`src/rtl/tape_recorder.sv`:
```
// Cassette capture path: decodes the MC-10 tape square wave into bytes by full-period
// measurement and queues them, with incrementing SDRAM addresses, for the SDRAM writer.
module tape_recorder #(
    parameter int          FILT_LEN   = 64,
    parameter int          MIN_PERIOD = 4000,
    parameter int          BIT_THRESH = 26667,
    parameter int          TIMEOUT    = 106667,
    parameter int          FIFO_DEPTH = 16,
    parameter logic [22:0] BASE_ADDR  = 23'h040000
) (
    input  logic        clk_video,
    input  logic        reset,
    input  logic        rec_en,
    input  logic        tape_in,
    output logic        wr_req,
    output logic [7:0]  wr_data,
    output logic [22:0] wr_addr,
    input  logic        wr_ack,
    output logic [15:0] byte_count,
    output logic        overflow,
    output logic        active
);

    localparam int              FCW       = $clog2(FILT_LEN) + 1;
    localparam int              AW        = $clog2(FIFO_DEPTH);
    localparam logic [FCW-1:0]  FILT_LAST = FCW'(FILT_LEN - 1);
    localparam logic [16:0]     MIN_C     = 17'(MIN_PERIOD);
    localparam logic [16:0]     THR_C     = 17'(BIT_THRESH);
    localparam logic [16:0]     TMO_C     = 17'(TIMEOUT);

    typedef enum logic [1:0] {
        ST_IDLE    = 2'd0,
        ST_SYNC    = 2'd1,
        ST_MEASURE = 2'd2
    } state_t;

    logic           tape_s1_r, tape_s2_r;
    logic           filt_r;
    logic [FCW-1:0] filt_cnt_r;
    logic           rise_s;
    state_t         state_r;
    logic [16:0]    per_cnt_r;
    logic [2:0]     bit_cnt_r;
    logic [7:0]     shift_r;
    logic [7:0]     next_shift_s;
    logic           push_r;
    logic [7:0]     push_data_r;
    logic           rec_en_d_r;
    logic           start_s;
    logic           flush_s;
    logic [AW:0]    wptr_r, rptr_r;
    logic [AW:0]    count_s;
    logic           empty_s, full_s, pop_s, push_ok_s;
    logic [7:0]     mem_r [FIFO_DEPTH];
    logic [22:0]    wr_addr_r;
    logic [15:0]    byte_count_r;
    logic           overflow_r;

    // The filtered level flips on the FILT_LEN-th consecutive cycle of disagreement,
    // so a rising edge is exactly that flip from 0 to 1.
    assign rise_s       = tape_s2_r & ~filt_r & (filt_cnt_r == FILT_LAST);
    assign next_shift_s = {(per_cnt_r < THR_C), shift_r[7:1]};
    assign start_s      = rec_en & ~rec_en_d_r;
    assign flush_s      = (state_r == ST_IDLE) & start_s;

    // Two-stage synchronizer followed by the stability filter.
    always_ff @(posedge clk_video) begin
        if (reset) begin
            tape_s1_r  <= 1'b0;
            tape_s2_r  <= 1'b0;
            filt_r     <= 1'b0;
            filt_cnt_r <= '0;
        end else begin
            tape_s1_r <= tape_in;
            tape_s2_r <= tape_s1_r;
            if (tape_s2_r != filt_r) begin
                if (filt_cnt_r == FILT_LAST) begin
                    filt_r     <= tape_s2_r;
                    filt_cnt_r <= '0;
                end else begin
                    filt_cnt_r <= filt_cnt_r + 1'b1;
                end
            end else begin
                filt_cnt_r <= '0;
            end
        end
    end

    // Recording FSM, period counter and LSB-first byte assembly.
    always_ff @(posedge clk_video) begin
        if (reset) begin
            state_r     <= ST_IDLE;
            per_cnt_r   <= '0;
            bit_cnt_r   <= 3'd0;
            shift_r     <= 8'h00;
            push_r      <= 1'b0;
            push_data_r <= 8'h00;
            rec_en_d_r  <= 1'b0;
        end else begin
            rec_en_d_r <= rec_en;
            push_r     <= 1'b0;
            if (per_cnt_r != TMO_C) begin
                per_cnt_r <= per_cnt_r + 17'd1;
            end
            if (!rec_en) begin
                state_r   <= ST_IDLE;
                per_cnt_r <= '0;
                bit_cnt_r <= 3'd0;
                shift_r   <= 8'h00;
            end else begin
                case (state_r)
                    ST_IDLE: begin
                        per_cnt_r <= '0;
                        bit_cnt_r <= 3'd0;
                        shift_r   <= 8'h00;
                        if (start_s) begin
                            state_r <= ST_SYNC;
                        end else begin
                            state_r <= ST_IDLE;
                        end
                    end
                    ST_SYNC: begin
                        if (rise_s) begin
                            per_cnt_r <= '0;
                            state_r   <= ST_MEASURE;
                        end else begin
                            state_r <= ST_SYNC;
                        end
                    end
                    ST_MEASURE: begin
                        // A gap wins over a coincident edge: the partial byte is dropped.
                        if (per_cnt_r == TMO_C) begin
                            bit_cnt_r <= 3'd0;
                            state_r   <= ST_SYNC;
                        end else if (rise_s && (per_cnt_r >= MIN_C)) begin
                            per_cnt_r <= '0;
                            shift_r   <= next_shift_s;
                            bit_cnt_r <= bit_cnt_r + 3'd1;
                            if (bit_cnt_r == 3'd7) begin
                                push_r      <= 1'b1;
                                push_data_r <= next_shift_s;
                            end else begin
                                push_r <= 1'b0;
                            end
                        end else begin
                            state_r <= ST_MEASURE;
                        end
                    end
                    default: begin
                        state_r <= ST_IDLE;
                    end
                endcase
            end
        end
    end

    assign count_s   = wptr_r - rptr_r;
    assign empty_s   = (wptr_r == rptr_r);
    assign full_s    = count_s[AW];
    assign pop_s     = wr_ack & ~empty_s;
    // A pop in the same cycle frees the slot, so a push into a full FIFO still succeeds.
    assign push_ok_s = push_r & (~full_s | pop_s);

    // FIFO pointers, write address, accepted-byte counter and sticky overflow.
    always_ff @(posedge clk_video) begin
        if (reset || flush_s) begin
            wptr_r       <= '0;
            rptr_r       <= '0;
            wr_addr_r    <= BASE_ADDR;
            byte_count_r <= 16'h0000;
            overflow_r   <= 1'b0;
        end else begin
            if (push_ok_s) begin
                wptr_r <= wptr_r + 1'b1;
            end else if (push_r) begin
                overflow_r <= 1'b1;
            end
            if (pop_s) begin
                rptr_r    <= rptr_r + 1'b1;
                wr_addr_r <= wr_addr_r + 23'd1;
                if (byte_count_r != 16'hFFFF) begin
                    byte_count_r <= byte_count_r + 16'd1;
                end
            end
        end
    end

    // FIFO storage; contents need no reset because reads are gated by empty.
    always_ff @(posedge clk_video) begin
        if (push_ok_s && !flush_s && !reset) begin
            mem_r[wptr_r[AW-1:0]] <= push_data_r;
        end
    end

    assign wr_req     = ~empty_s;
    assign wr_data    = empty_s ? 8'h00 : mem_r[rptr_r[AW-1:0]];
    assign wr_addr    = wr_addr_r;
    assign byte_count = byte_count_r;
    assign overflow   = overflow_r;
    assign active     = (state_r == ST_MEASURE);

endmodule

```
`config.mk`:
```
export PLATFORM = ihp-sg13g2
export DESIGN_NAME = tape_recorder
export DESIGN_NICKNAME = d
export VERILOG_FILES = /design/src/rtl/tape_recorder.sv
export SDC_FILE = /design/constraint.sdc
export NUM_CORES = 1
export LEC_CHECK = 0
export BUFFER_PORTS_ARGS = -buffer_cell sg13g2_buf_2
export CAP_MARGIN = 20
export CORE_MARGIN = 20
export CORE_UTILIZATION = 40
export DETAILED_ROUTE_END_ITERATION = 12
export PLACE_DENSITY_LB_ADDON = 0.05
export SLEW_MARGIN = 10
export SYNTH_ARGS = -nofsm -noshare
export SYNTH_HDL_FRONTEND = slang
export SYNTH_SLANG_ARGS = --single-unit
export TNS_END_PERCENT = 20
```
`constraint.sdc`:
```
create_clock -name clk_video -period 2.85 [get_ports clk_video]
set_input_delay 0.1425 -clock clk_video [delete_from_list [all_inputs] [get_ports clk_video]]
set_output_delay 0.1425 -clock clk_video [all_outputs]
set_load 0.05 [all_outputs]
```
# ---- Yosys cells after proc, flatten, opt, wreduce, memory -nomap -nowiden
# Memory sizes are Yosys's and may differ from the RTL's. A register that Yosys moved wholly into a read port is not among the register bits.
# Cells that the tools add are included.
dict set report totals {
  register_bits 100
  mem_bits_rw 128
  output_inout_bits 50
  word_cells 96
  mem_count 1
}
dict set report classes {
  add_sub_neg 8
  order_cmp 2
  eq_ne 13
  muxes 22
  bitwise_logic 17
  n_reduce_logical 17
}
# memory depth word_bits rd rd_ports_with_merged_regs write_ports line
set memory_table {}
lappend memory_table {mem_r 16 8 1 1 1 54} ;# logic [7:0] mem_r [FIFO_DEPTH];
# cell count
set ops {}
lappend ops {{2-to-1 mux 17 bit} 4}
lappend ops {{case mux 17 bit (3 select lines)} 1}
lappend ops {{2-to-1 mux 8 bit} 3}
lappend ops {{adder 23 x 1 -> 23 bit (second input constant)} 1}
lappend ops {{adder 17 x 1 -> 17 bit (second input constant)} 1}
lappend ops {{equality test 17 bit (second input constant)} 1}
lappend ops {{greater-or-equal comparator 17 x 12 -> 1 bit (second input constant)} 1}
lappend ops {{less-than comparator 17 x 15 -> 1 bit (second input constant)} 1}
lappend ops {{inequality test 17 bit (second input constant)} 1}
lappend ops {{adder 16 x 1 -> 16 bit (second input constant)} 1}
lappend ops {{inequality test 16 bit (second input constant)} 1}
lappend ops {{case mux 8 bit (2 select lines)} 1}
lappend ops {{adder 5 x 1 -> 5 bit (second input constant)} 2}
lappend ops {{NOT 1 bit} 10}
lappend ops {{2-to-1 mux 4 bit} 2}
lappend ops {{AND reduction 2 bit} 4}
lappend ops {{adder 7 x 1 -> 7 bit (second input constant)} 1}
lappend ops {{equality test 7 x 6 -> 1 bit (second input constant)} 1}
lappend ops {{bitwise AND 1 bit} 6}
lappend ops {{2-to-1 mux 2 bit} 3}
lappend ops {{2-to-1 mux 3 bit} 2}
lappend ops {{case mux 2 bit (3 select lines)} 1}
lappend ops {{case mux 3 bit (2 select lines)} 1}
lappend ops {{equality test 5 bit} 1}
lappend ops {{22 further kinds} 28}

# ---- Logic depth before layout (Yosys ltp)
# Gate-level depths: netlist of the first run.
dict set report logic_depth {
  ltp_word 9
  ltp_mapped 11
  depth_no_buf 8
}

# ---- Worst setup path after synthesis of the first run
# OpenSTA, ideal clock, no wires.
dict set report synth_path {
  path_kind {register -> output}
  start {register with a tool-made name}
  end {output wr_data[1]}
  t_arrival_ps 1436
  path_slack_ps 1271
  stages_incl_launch_ff 6
  n_path_buf 2
  cell_sequence {dfrbpq_1 buf_1 buf_1 mux4_1 a21oi_1 a221oi_1}
}
# element line
set synth_rtl {}
lappend synth_rtl {{end: declaration} 16} ;# output logic [7:0] wr_data,

==> summary.txt, run 1 <==
Floorplanning
  – Site row count: 60
  – Die Ht: 270 um
  – Die area: 72,700 um^2
  – Die width: between 200 and 300 um
  – I/O Pins: 55
  – Core area: 51,900 um^2
  – Initial cell density of the core: 40.6%
  – # Taps: 0

STA
  – Final Hold Fails: 0
  – Fin crit share: 75.3%
  – Worst hold margin: between 0.07 and 0.08 ns
  – Max-fanout violation count: 0
  – Setup TNS: 0 ns
  – Final Max Tran Viols: 0
  – Final setup viols: 0
  – Slew Limit Headroom: about 74%
  – Worst-Margin Slew: 0.646 ns
  – Max Fclk: 466 MHz
  – Setup Skew: 0.00736 ns
  – RSZ-0062 raised after global routing: no
  – Final Critical Period: 2.15 ns

Detailed routing
  – DRT antenna net count: 0
  – DRT Wirelength: around 41,000 um
  – Residual DRC: 0
  – 1st-iter DRT viols: about 320
  – Pre-antenna DRT Iters: 4
  – Drt wl/cell: a little under 30 um
  – Total number of vias: between 8,000 and 9,000
  – Vias/cell: 5.96

CTS
  – Cts repair resizes: 0
  – Root Driver: buf_8
  – CTS tree: built
  – Number of H-tree levels: 3
  – CTS sink cnt: 231
  – Num CTS Buffers: 38
  – Clock Tree Buf Depth: 3
  – Worst-Skew Late Latency: 0.30 ns
  – Register clock-pin slew on the reported worst setup and hold paths: approximately 0.020 ns

Pwr
  – Tot Pwr: 7.40 mW
  – LEAKAGE: 1830 nW
  – Peak supply drop: 0.00369 V
  – Power Density: 303 nW/um^2

Synthesis
  – Number of synthesis warnings: 1
  – Post-synth top cells: dfrbpq_1, o21ai_1, nand3_1
  – Most common flop cell mapped by yosys: dfrbpq_1
  – Post-Syn Area: 21,100 um^2
  – Sequential-to-total area share from yosys stat: 53.7%
  – Syn avg cell area: around 19 um^2
  – Synth cell types: 35
  – Cell taking the most area after synthesis: dfrbpq_1
  – Yosys reg bits: 231
  – Ranking of synthesized cells by area: dfrbpq_1, o21ai_1, mux4_1, nand3_1, nor2_1
  – Synthesized instance count: between 1,000 and 1,500
  – Top-count cell post-synth: dfrbpq_1
  – Post-synth top area share: between 50% and 60%

Critical path
  – Crit path max-delay family: buffers and inverters
  – Crit-path cells: buf_1 > buf_2 > mux4_1 > mux2_1 > nor2_1 > a221oi_1 > buf_2
  – Slowest CP cell: dfrbpq_1
  – Crit. path cell count: 7
  – Startpoint Class: flop
  – FF-to-FF path depth: 8
  – Most used cell, CP: buf_2
  – Worst Path Arrival: 2.00 ns
  – Worst setup path endpoint: wr_data[5]
  – Worst path max stage delay: 0.40 ns
  – Worst Path Buf+Inv: 3
  – Worst Path Required: 2.71 ns
  – Worst setup EP type: primary output
  – Worst flop-to-flop path startpoint: rptr_r[4]$_SDFFE_PP0P_
  – Reg2reg setup slack: 0.80 ns
  – Worst r2r dst: mem_r[8][3]$_DFFE_PP_
  – Worst-path maximum fanout: 8
  – Crit path kind: flop to primary output

Cells and area
  – Synth-to-Final Area Change: 15.8%
  – Ratio of cells with drive above 1 in the final layout: 7.78%
  – Final nets: 1,429
  – Antenna Cells: 0

Place
  – Port Buffers: 54
  – Gpl congestion: 0.508
  – Final HPWL DP: 31,200 um

Worst hold path
  – Worst min-delay path class: input pin to flop
  – Hold Crit Start: rec_en

Global routing
  – Vias in the first global route: between 8,000 and 9,000
  – Largest net degree at the start of global routing: 9
  – Global-route wire length before repair: 62,900 um
  – Grt ovf: 0
  – Global-route usage over all layers: 7.46%
  – Initial antenna violation count: 0

Run status
  – Outcome: completed

Job
  – # Max-Cap Violations: 0
-- worst reg2reg max path: cells and delay by family, from the launching register on --
family          cells  stage delay [ns]
buf+inv             2             0.47
flops               1             0.20
xor+xnor            1             0.14
compound gates      3             0.52
simple gates        2             0.58
-- layout by cell type, fill, tap and decap left out, drive strengths merged, types with 3 or more instances in the layout --
master | synthesis | routed
dfrbpq | 231 | 231
tiehi | 1 | 231
o21ai | 164 | 164
buf | 93 | 157
nand3 | 123 | 123
nor2 | 89 | 89
nand2 | 71 | 71
inv | 38 | 39
mux4 | 38 | 38
xor2 | 35 | 35
nor2b | 32 | 32
xnor2 | 30 | 30
a21o | 28 | 28
a21oi | 28 | 28
nor3 | 23 | 23
nor4 | 21 | 21
nand4 | 18 | 18
a22oi | 12 | 12
nand2b | 10 | 10
and3 | 10 | 10
and2 | 8 | 8
or3 | 7 | 7
and4 | 6 | 6
mux2 | 4 | 4
a221oi | 3 | 3
nand3b | 3 | 3
-- state kept, by name, summed over array words and instances (netlist names), named ones only --
signal	count
mem_r	128
wr_addr	23
per_cnt_r	17
byte_count	16
push_data_r	8
filt_cnt_r	7
shift_r	7
rptr_r	5
wptr_r	5
bit_cnt_r	3
state_r	2
filt_r	1
overflow	1
push_r	1
rec_en_d_r	1
tape_s1_r	1
tape_s2_r	1
-- where the power goes --
part           total [mW]  internal [mW]  switching, mW
combinational       0.105         0.0303         0.0748
clock                2.85           1.86          0.987
sequential           4.45           4.43         0.0163
total                7.40           6.32           1.08
-- metrics by stage --
step / std cells / util, % / cell area, um^2 / setup slack [ns]
after CTS: 1426 / 47.0 / 24400 / 0.657
after floorplan: 1360 / - / 22700 / 1.27
after global routing: 1426 / 47.0 / 24400 / 0.575
after global placement: 1383 / 43.8 / 22700 / 0.875
after detailed placement: 1383 / 43.8 / 22700 / 0.815
final: 1426 / 47.0 / 24400 / 0.705
-- logic make-up after synthesis --
family / after synthesis / synth area share, %
muxes: 42 / 7.21
buffers and inverters: 131 / 5.58
and+or+nand+nor: 425 / 18.2
other: 1 / 0.0344
DFF: 231 / 53.7
AOI/OAI and AO/OA: 235 / 10.9
xor gates and xnor gates: 65 / 4.48
-- layer usage --
| layer | vias to the layer above | routed length (um) | GRT usage (%) |
|---|---|---|---|
| Metal2 | 3856 | 22100 | 18.3 |
| Metal1 | 4557 | - | - |
| Metal3 | 90 | 18400 | 12.2 |
| Metal5 | - | 0 | 0 |
| Metal4 | 0 | 825 | 0 |
-- worst min-delay path by stage --
stage	cells past startpoint	slack (ns)	to
2_1_floorplan	1	0.23	tape_s1_r$_SDFF_PP0_
3_3_place_gp	1	0.25	tape_s2_r$_SDFF_PP0_
3_5_place_dp	1	0.25	tape_s2_r$_SDFF_PP0_
4_1_cts	3	0.05	bit_cnt_r[1]$_SDFFE_PP0P_
5_1_grt	3	0.06	bit_cnt_r[0]$_SDFFE_PP0P_
6_report	3	0.08	bit_cnt_r[0]$_SDFFE_PP0P_
-- cell type report --
type                            instances  area [um^2]
Multi-Input combinational cell        767         8580
Sequential cell                       231        11300
Tie cell                              231         1680
Clock inverter                          1         5.44
Timing Repair Buffer                  117          962
Inverter                               38          209
Fill cell                            3057        27500
Clock buffer                           41         1660
-- what timing repair did --
item / CTS / global route
hold buffers: 1 / 0
hold endpoints to repair: 1 / 0
setup buffers: 0 / 0
Power figures use the tool's default switching activity.
==> run 2, diff against run 1 <==
==> constraint.sdc (replaced) <==
create_clock -name clk_video -period 2 [get_ports clk_video]
set_input_delay 0.1 -clock clk_video [delete_from_list [all_inputs] [get_ports clk_video]]
set_output_delay 0.1 -clock clk_video [all_outputs]
set_load 0.05 [all_outputs]
==> run 2 against run 1 <==
Effect of this change: combinational power increased by 45%; die area unchanged; sequential power increased by 42%; register-to-register slack worse by 0.64 ns; power is 42% higher; critical path depth is 2 higher; critical path type is now flop to flop; largest cell class unchanged; highest routed layer is now Metal5.
==> summary.txt, run 2 (synthesized netlist as in run 1, its figures left out) <==
Pwr
  – Seq pwr share: 60.2% (about the same)
  – Power Density: 425 nW/um^2 (+40%)
  – P_int: 9.01 mW (+43%)
  – LEAKAGE: 1820 nW (-0.67%)
  – P_sw: 1.51 mW (+40%)
  – Switch share: 14.4% (-0.20 points)
  – Peak supply drop: 0.00894 V (+140%)
  – Gate power share: 1.4% (about the same)
  – Tot Pwr: 10.5 mW (+42%)
  – Clock Power Share: 38.3% (-0.2 points)

Run status
  – Outcome: completed

Place
  – Setup Slack @ Placement: 0.161 ns (-0.655 ns)
  – Post-placement cell count: 1,413 (+2.2%)
  – Placed Area: 23,000 um^2 (+1.3%)
  – Port Buffers: 54 (unchanged)
  – Gpl congestion: 0.504 (-0.81%)
  – Final HPWL DP: 31,400 um (+0.85%)

CTS
  – Number of H-tree levels: 3 (unchanged)
  – Clock Tree Buf Depth: 3 (unchanged)
  – Num CTS Buffers: 38 (unchanged)
  – CTS sink cnt: 231 (unchanged)
  – Root Driver: buf_8
  – Register clock-pin slew on the reported worst setup and hold paths: 0.03 ns (about the same)
  – Worst-Skew Late Latency: 0.29 ns (about the same)
  – CTS tree: built

Critical path
  – Worst flop-to-flop path startpoint: wptr_r[0]$_SDFFE_PP0P_
  – Worst-path maximum fanout: 8 (unchanged)
  – Worst path max stage delay: 0.28 ns (-0.12 ns)
  – Worst Path Arrival: 2.01 ns (about the same)
  – Crit-path cells: nand2b_1 > a221oi_1 > nor2_1 > nor3_2 > nor3_2 > buf_1 > buf_1 > nor4_1 > a21o_1
  – Slowest CP cell: nor4_1
  – Worst r2r dst: mem_r[11][1]$_DFFE_PP_
  – Startpoint Class: flop
  – Crit path max-delay family: simple AND/OR/NAND/NOR gates
  – Reg2reg setup slack: 0.16 ns (-0.64 ns)
  – FF-to-FF path depth: 9 (+1)
  – Worst Path Buf+Inv: 2 (-1)
  – Crit path kind: flop to flop
  – Worst setup EP type: flop
  – Worst Path Required: 2.17 ns (-0.54 ns)

Floorplanning
  – Die width: 270 um (unchanged)
  – # Taps: 0 (unchanged)
  – Site row count: 60 (unchanged)
  – Core area: 51,900 um^2 (unchanged)
  – I/O Pins: 55 (unchanged)
  – Die Ht: 270 um (unchanged)
  – Initial cell density of the core: 40.6% (unchanged)
  – Die area: 72,700 um^2 (unchanged)

STA
  – Setup Skew: 0.00651 ns (-0.000844 ns)
  – Fin crit share: around nine tenths
  – Slew Limit Headroom: 79.5% (+5.3 points)
  – Setup TNS: 0 ns (unchanged)
  – RSZ-0062 raised after global routing: no
  – Final Hold Fails: 0 (unchanged)
  – Final setup viols: 0 (unchanged)
  – Final Max Tran Viols: 0 (unchanged)
  – Final Critical Period: 1.84 ns
  – Worst setup margin: 0.164 ns (-0.541 ns)
  – Worst-Margin Slew: 0.514 ns (-0.132 ns)
  – Max-fanout violation count: 0 (unchanged)
  – Worst hold margin: 0.168 ns (+0.0890 ns)
  – Max Fclk: around 540 MHz

Cells and area
  – Filler cell count: 3,030 (-0.88%)
  – Antenna Cells: 0 (unchanged)
  – Footprint of the multi-input gates: 8580 um^2 (unchanged)
  – Ratio of cells with drive above 1 in the final layout: 8.37% (+0.58 points)
  – Register area: 11,300 um^2 (about the same)
  – Synth-to-Final Area Change: 17.4%
  – Final Util: 47.6% (+0.63 points)
  – Most common library cell in the layout ignoring fill and taps: tiehi
  – Finished Cell Area: 24,700 um^2 (+1.3%)
  – Largest register FFs: 128 (unchanged)
  – Most frequent cells in the layout: tiehi, dfrbpq_1, o21ai_1
  – Final nets: 1,461 (+2.2%)
  – Non-filler cells in the finished layout: 1,458 (+2.2%)

Detailed routing
  – Total number of vias: 8,624 (+1.4%)
  – Pre-antenna DRT Iters: 4 (unchanged)
  – DRT antenna net count: 0 (unchanged)
  – Vias/cell: 5.91 (-0.80%)
  – DRT Wirelength: 41,600 um (+0.70%)
  – 1st-iter DRT viols: 329 (+1.9%)
  – Residual DRC: 0 (unchanged)
  – Drt wl/cell: 28.6 um (-1.5%)

Global routing
  – Grt ovf: 0 (unchanged)
  – Global-route usage over all layers: 7.52% (+0.064 points)
  – Global-route wire length before repair: 63,500 um (+1.0%)
  – Largest net degree at the start of global routing: 9 (unchanged)
  – Initial antenna violation count: 0 (unchanged)
  – Vias in the first global route: 9,082 (+1.8%)

Worst hold path
  – Worst Hold Depth: 4 (+1)
  – WHS Endpoint: push_data_r[0]$_SDFFE_PP0P_
  – Hold Crit Start: rec_en
  – Worst min-delay path class: input pin to flop

Job
  – # Max-Cap Violations: 0 (unchanged)
[run 2: cell types whose count changed in the layout (fill, tap and decap cells not counted)]
cell           before  now
dfrbpq_1          231  230
dfrbpq_2            0    1
dlygate4sd3_1       1    3
buf_1              59   79
buf_4               0    5
buf_2              57   60
buf_8               9   11
[run 2: layer usage]
layer	up-vias	wire, um	GRT usage (%)
Metal1	4625	-	-
Metal2	3901	22000	18.1
Metal3	93	19100	12.6
Metal4	5	513	0
Metal5	-	53	0
[run 2: worst max-delay path by stage]
stage,start,end,cells past startpoint
floorplan,byte_count[0]$_SDFFE_PP0P_,byte_count[13]$_SDFFE_PP0P_,9
global placement,wptr_r[0]$_SDFFE_PP0P_,mem_r[11][1]$_DFFE_PP_,9
detailed placement,rptr_r[4]$_SDFFE_PP0P_,mem_r[7][2]$_DFFE_PP_,7
CTS,flop,wr_data[5],6
global route,wptr_r[0]$_SDFFE_PP0P_,mem_r[5][6]$_DFFE_PP_,9
finish,wptr_r[0]$_SDFFE_PP0P_,mem_r[11][1]$_DFFE_PP_,9
[run 2: layout make-up]
cell class	instances	share of cell area, %
Clock buffer	41	6.73
Sequential cell	231	45.7
Tie cell	231	6.78
Clock inverter	1	0.0220
Inverter	38	0.843
Timing Repair Buffer	149	5.20
Multi-Input combinational cell	767	34.7
[run 2: tightest hold or removal path, stage by stage]
cell,delay [ns]
buf_2,0.08
nand3_1,0.06
mux2_1,0.13
nor2b_1,0.07
[run 2: timing repair]
| item | CTS | global route |
|---|---|---|
| setup buffers | 0 | 0 |
| hold buffers | 3 | 0 |
| endpoints found under the setup margin | 0 | 8 |
| endpoints found under the hold margin | 3 | 0 |
| resized for setup | 0 | 2 |
[run 2: power groups by stage]
stage | Clock (mW) | Combinational, mW | Sequential, mW
2_1_floorplan | 0 | 0.118 | 6.38
3_3_place_gp | 0 | 0.142 | 6.39
3_5_place_dp | 0 | 0.143 | 6.39
4_1_cts | 4.11 | 0.147 | 6.34
5_1_grt | 4.27 | 0.176 | 6.34
6_report | 4.04 | 0.152 | 6.34
==> run 3, diff against run 2 <==
--- a/config.mk
+++ b/config.mk
@@ -5,6 +5,7 @@
 export SDC_FILE = /design/constraint.sdc
 export NUM_CORES = 1
 export LEC_CHECK = 0
+export ABC_AREA = 1
 export BUFFER_PORTS_ARGS = -buffer_cell sg13g2_buf_2
 export CAP_MARGIN = 20
 export CORE_MARGIN = 20
==> run 3 against run 2 <==
Effect of this change: sequential cell count unchanged; clock skew increased by 0.0028 ns; critical path type unchanged; critical path depth rose by 5; power fell by 1.4%; synthesized cell count grew 17%; setup slack better by 0.018 ns; largest cell class unchanged.
==> summary.txt, run 3 <==
STA
  – Final Critical Period: 1.82 ns (-0.0184 ns)
  – Final Hold Fails: 0 (unchanged)
  – Final setup viols: 0 (unchanged)
  – Setup TNS: 0 ns (unchanged)
  – Worst-Margin Slew: 0.483 ns (-0.0309 ns)
  – Max-fanout violation count: 0 (unchanged)
  – Worst setup margin: 0.182 ns (+0.0184 ns)
  – Setup Skew: 0.00926 ns (+0.00275 ns)
  – Final Max Tran Viols: 0 (unchanged)
  – Fin crit share: 90.9% (-0.92 points)
  – RSZ-0062 raised after global routing: no
  – Max Fclk: 550 MHz (+1.0%)
  – Slew Limit Headroom: 80.7% (+1.2 points)

Critical path
  – Worst setup EP type: flop
  – Worst Path Arrival: 1.97 ns (-0.04 ns)
  – Worst Path Buf+Inv: 3 (+1)
  – Crit path max-delay family: simple AND/OR/NAND/NOR gates
  – Slowest CP cell: and2_1
  – Crit-path cells: inv_4 > o21ai_1 > nor3_2 > nand4_1 > nand2_2 > inv_4 > a21oi_1 > o21ai_1 > nand2_2 > nor3_1 > and2_1 > nand2_2 > buf_1 > o21ai_1
  – Worst-path maximum fanout: 8 (unchanged)
  – Startpoint Class: flop
  – Crit path kind: flop to flop
  – Worst Path Required: 2.16 ns (about the same)
  – Worst path max stage delay: 0.25 ns (-0.03 ns)

Synthesis
  – Synthesized instance count: 1,318 (+17%)
  – Synth cell types: 30 (-14%)
  – Post-synth top cells: dfrbpq_1, o21ai_1, nand2_1
  – Sequential-to-total area share from yosys stat: 55.6% (+1.9 points)
  – Number of synthesis warnings: 1 (unchanged)
  – Post-synth top area share: 55.6% (+1.9 points)
  – Syn avg cell area: 15.4 um^2 (-17%)
  – Most common flop cell mapped by yosys: dfrbpq_1
  – Ranking of synthesized cells by area: dfrbpq_1, o21ai_1, nand2_1, a21oi_1, inv_1
  – Cell taking the most area after synthesis: dfrbpq_1
  – Top-count cell post-synth: dfrbpq_1
  – Yosys reg bits: 231 (unchanged)
  – Post-Syn Area: 20,300 um^2 (-3.5%)

Pwr
  – LEAKAGE: 1650 nW (-9.0%)
  – Peak supply drop: 0.00950 V (+6.2%)
  – Power Density: 425 nW/um^2 (-0.18%)

Floorplanning
  – # Taps: 0 (unchanged)
  – Die width: 266 um (-1.5%)
  – Initial cell density of the core: 41.2% (+0.62 points)
  – I/O Pins: 55 (unchanged)
  – Die Ht: 266 um (-1.5%)
  – Core area: 49,400 um^2 (-5.0%)
  – Die area: 70,500 um^2 (-3.0%)
  – Site row count: 58 (-3.3%)

Cells and area
  – Largest register FFs: 128 (unchanged)
  – Most frequent cells in the layout: dfrbpq_1, tiehi, o21ai_1
  – Filler cell count: 2,932 (-3.2%)
  – Ratio of cells with drive above 1 in the final layout: 9.16% (+0.79 points)
  – Final Util: 49.5% (+1.8 points)
  – Synth-to-Final Area Change: 20.1%
  – Register area: 11,300 um^2 (about the same)
  – Antenna Cells: 0 (unchanged)
  – Finished Cell Area: 24,400 um^2 (-1.3%)
  – Final nets: 1,684 (+15%)
  – Footprint of the multi-input gates: 7510 um^2 (-12%)

Place
  – Setup Slack @ Placement: 0.117 ns (-0.0434 ns)
  – Placed Area: 22,700 um^2 (-1.6%)
  – Final HPWL DP: 28,000 um (-11%)
  – Gpl congestion: 0.515 (+2.3%)
  – Port Buffers: 54 (unchanged)

CTS
  – Clock Tree Buf Depth: 3 (unchanged)
  – Worst-Skew Late Latency: 0.29 ns (about the same)
  – CTS sink cnt: 231 (unchanged)
  – CTS tree: built
  – Root Driver: buf_8
  – Register clock-pin slew on the reported worst setup and hold paths: 0.02 ns (about the same)
  – Num CTS Buffers: 38 (unchanged)
  – Number of H-tree levels: 3 (unchanged)

Global routing
  – Vias in the first global route: 9,392 (+3.4%)
  – Global-route wire length before repair: 58,600 um (-7.8%)
  – Initial antenna violation count: 0 (unchanged)
  – Grt ovf: 0 (unchanged)
  – Largest net degree at the start of global routing: 9 (unchanged)
  – Global-route usage over all layers: 7.00% (-0.53 points)

Detailed routing
  – Top layer in use: Metal4
  – Residual DRC: 0 (unchanged)
  – DRT antenna net count: 0 (unchanged)
  – 1st-iter DRT viols: 352 (+7.0%)
  – Drt wl/cell: 21.9 um (-23%)
  – Total number of vias: 8,991 (+4.3%)
  – Pre-antenna DRT Iters: 4 (unchanged)
  – Vias/cell: 5.35 (-9.6%)
  – DRT Wirelength: 36,800 um (-12%)
  – DR WL Metal3: 17,500 um (-8.3%)
  – DRT Metal2 WL: 18,900 um (-14%)
  – Metal4 Wirelength: 441 um (-14%)

Job
  – # Max-Cap Violations: 0 (unchanged)

Worst hold path
  – Worst min-delay path class: input pin to flop

Run status
  – Outcome: completed
[run 3: cell types whose count changed after synthesis, sizes merged, moves of 20 or more]
cell / previous run / this run
nor3: 23 / 73
a21o: 28 / 7
buf: 93 / 73
inv: 38 / 160
a21oi: 28 / 94
nand3: 123 / 63
nand2: 71 / 222
o21ai: 164 / 211
mux4: 38 / 0
nor2b: 32 / 11
xor2: 35 / 4
[run 3: metal layers]
layer / vias up / GRT usage, %
Metal1: 5000 / -
Metal2: 3926 / 16.0
Metal3: 65 / 12.3
Metal4: 0 / 0
Metal5: - / 0
[run 3: layout make-up]
class,count,area share (%)
Multi-Input combinational cell,853,30.8
Clock buffer,41,6.81
Timing Repair Buffer,164,5.56
Tie cell,231,6.86
Inverter,160,3.65
Clock inverter,1,0.0223
Sequential cell,231,46.3
[run 3: path summary, 6_finish.rpt]
check                                 from                       end  slack (ns)  depth (start not counted)
setup / recovery    wptr_r[2]$_SDFFE_PP0P_     mem_r[0][1]$_DFFE_PP_        0.18                         14
hold / removal                      rec_en     rec_en_d_r$_SDFF_PP0_        0.12                          3
setup reg to reg    wptr_r[2]$_SDFFE_PP0P_     mem_r[0][1]$_DFFE_PP_        0.18                         14
hold reg to reg   filt_cnt_r[0]$_SDFF_PP0_  filt_cnt_r[0]$_SDFF_PP0_        0.27                          1
[run 3: logic make-up after synthesis]
logic type	Yosys count	share of synthesized area (%)
simple gates	521	21.5
other cells	1	0.0357
flops	231	55.6
xor+xnor	16	1.14
compound gates	316	14.3
buf+inv	233	7.48
[run 3: where the power goes]
| group | total (mW) | switching, mW | internal, mW |
|---|---|---|---|
| Combinational | 0.0941 | 0.0795 | 0.0145 |
| Sequential | 6.26 | 0.00234 | 6.26 |
| Clock | 4.02 | 1.36 | 2.65 |
[run 3: worst min-delay path, cell delays in order]
cell	delay (ns)
buf_2	0.06
inv_1	0.06
nor2_1	0.13
[run 3: through the flow]
stage	cells	power, mW	hold slack (ns)
3_3_place_gp	1632	6.40	0.254
3_5_place_dp	1632	6.40	0.255
2_1_floorplan	1548	6.38	0.190
6_report	1681	10.4	0.124
4_1_cts	1676	10.4	0.000341
5_1_grt	1681	10.6	0.104
[run 3: repair_timing]
| action | 4_1_cts | 5_1_grt |
|---|---|---|
| gates resized for setup | 0 | 7 |
| endpoints found under the setup margin | 0 | 16 |
| setup buffers | 0 | 4 |
| hold buffers | 2 | 1 |
| endpoints found under the hold margin | 1 | 1 |
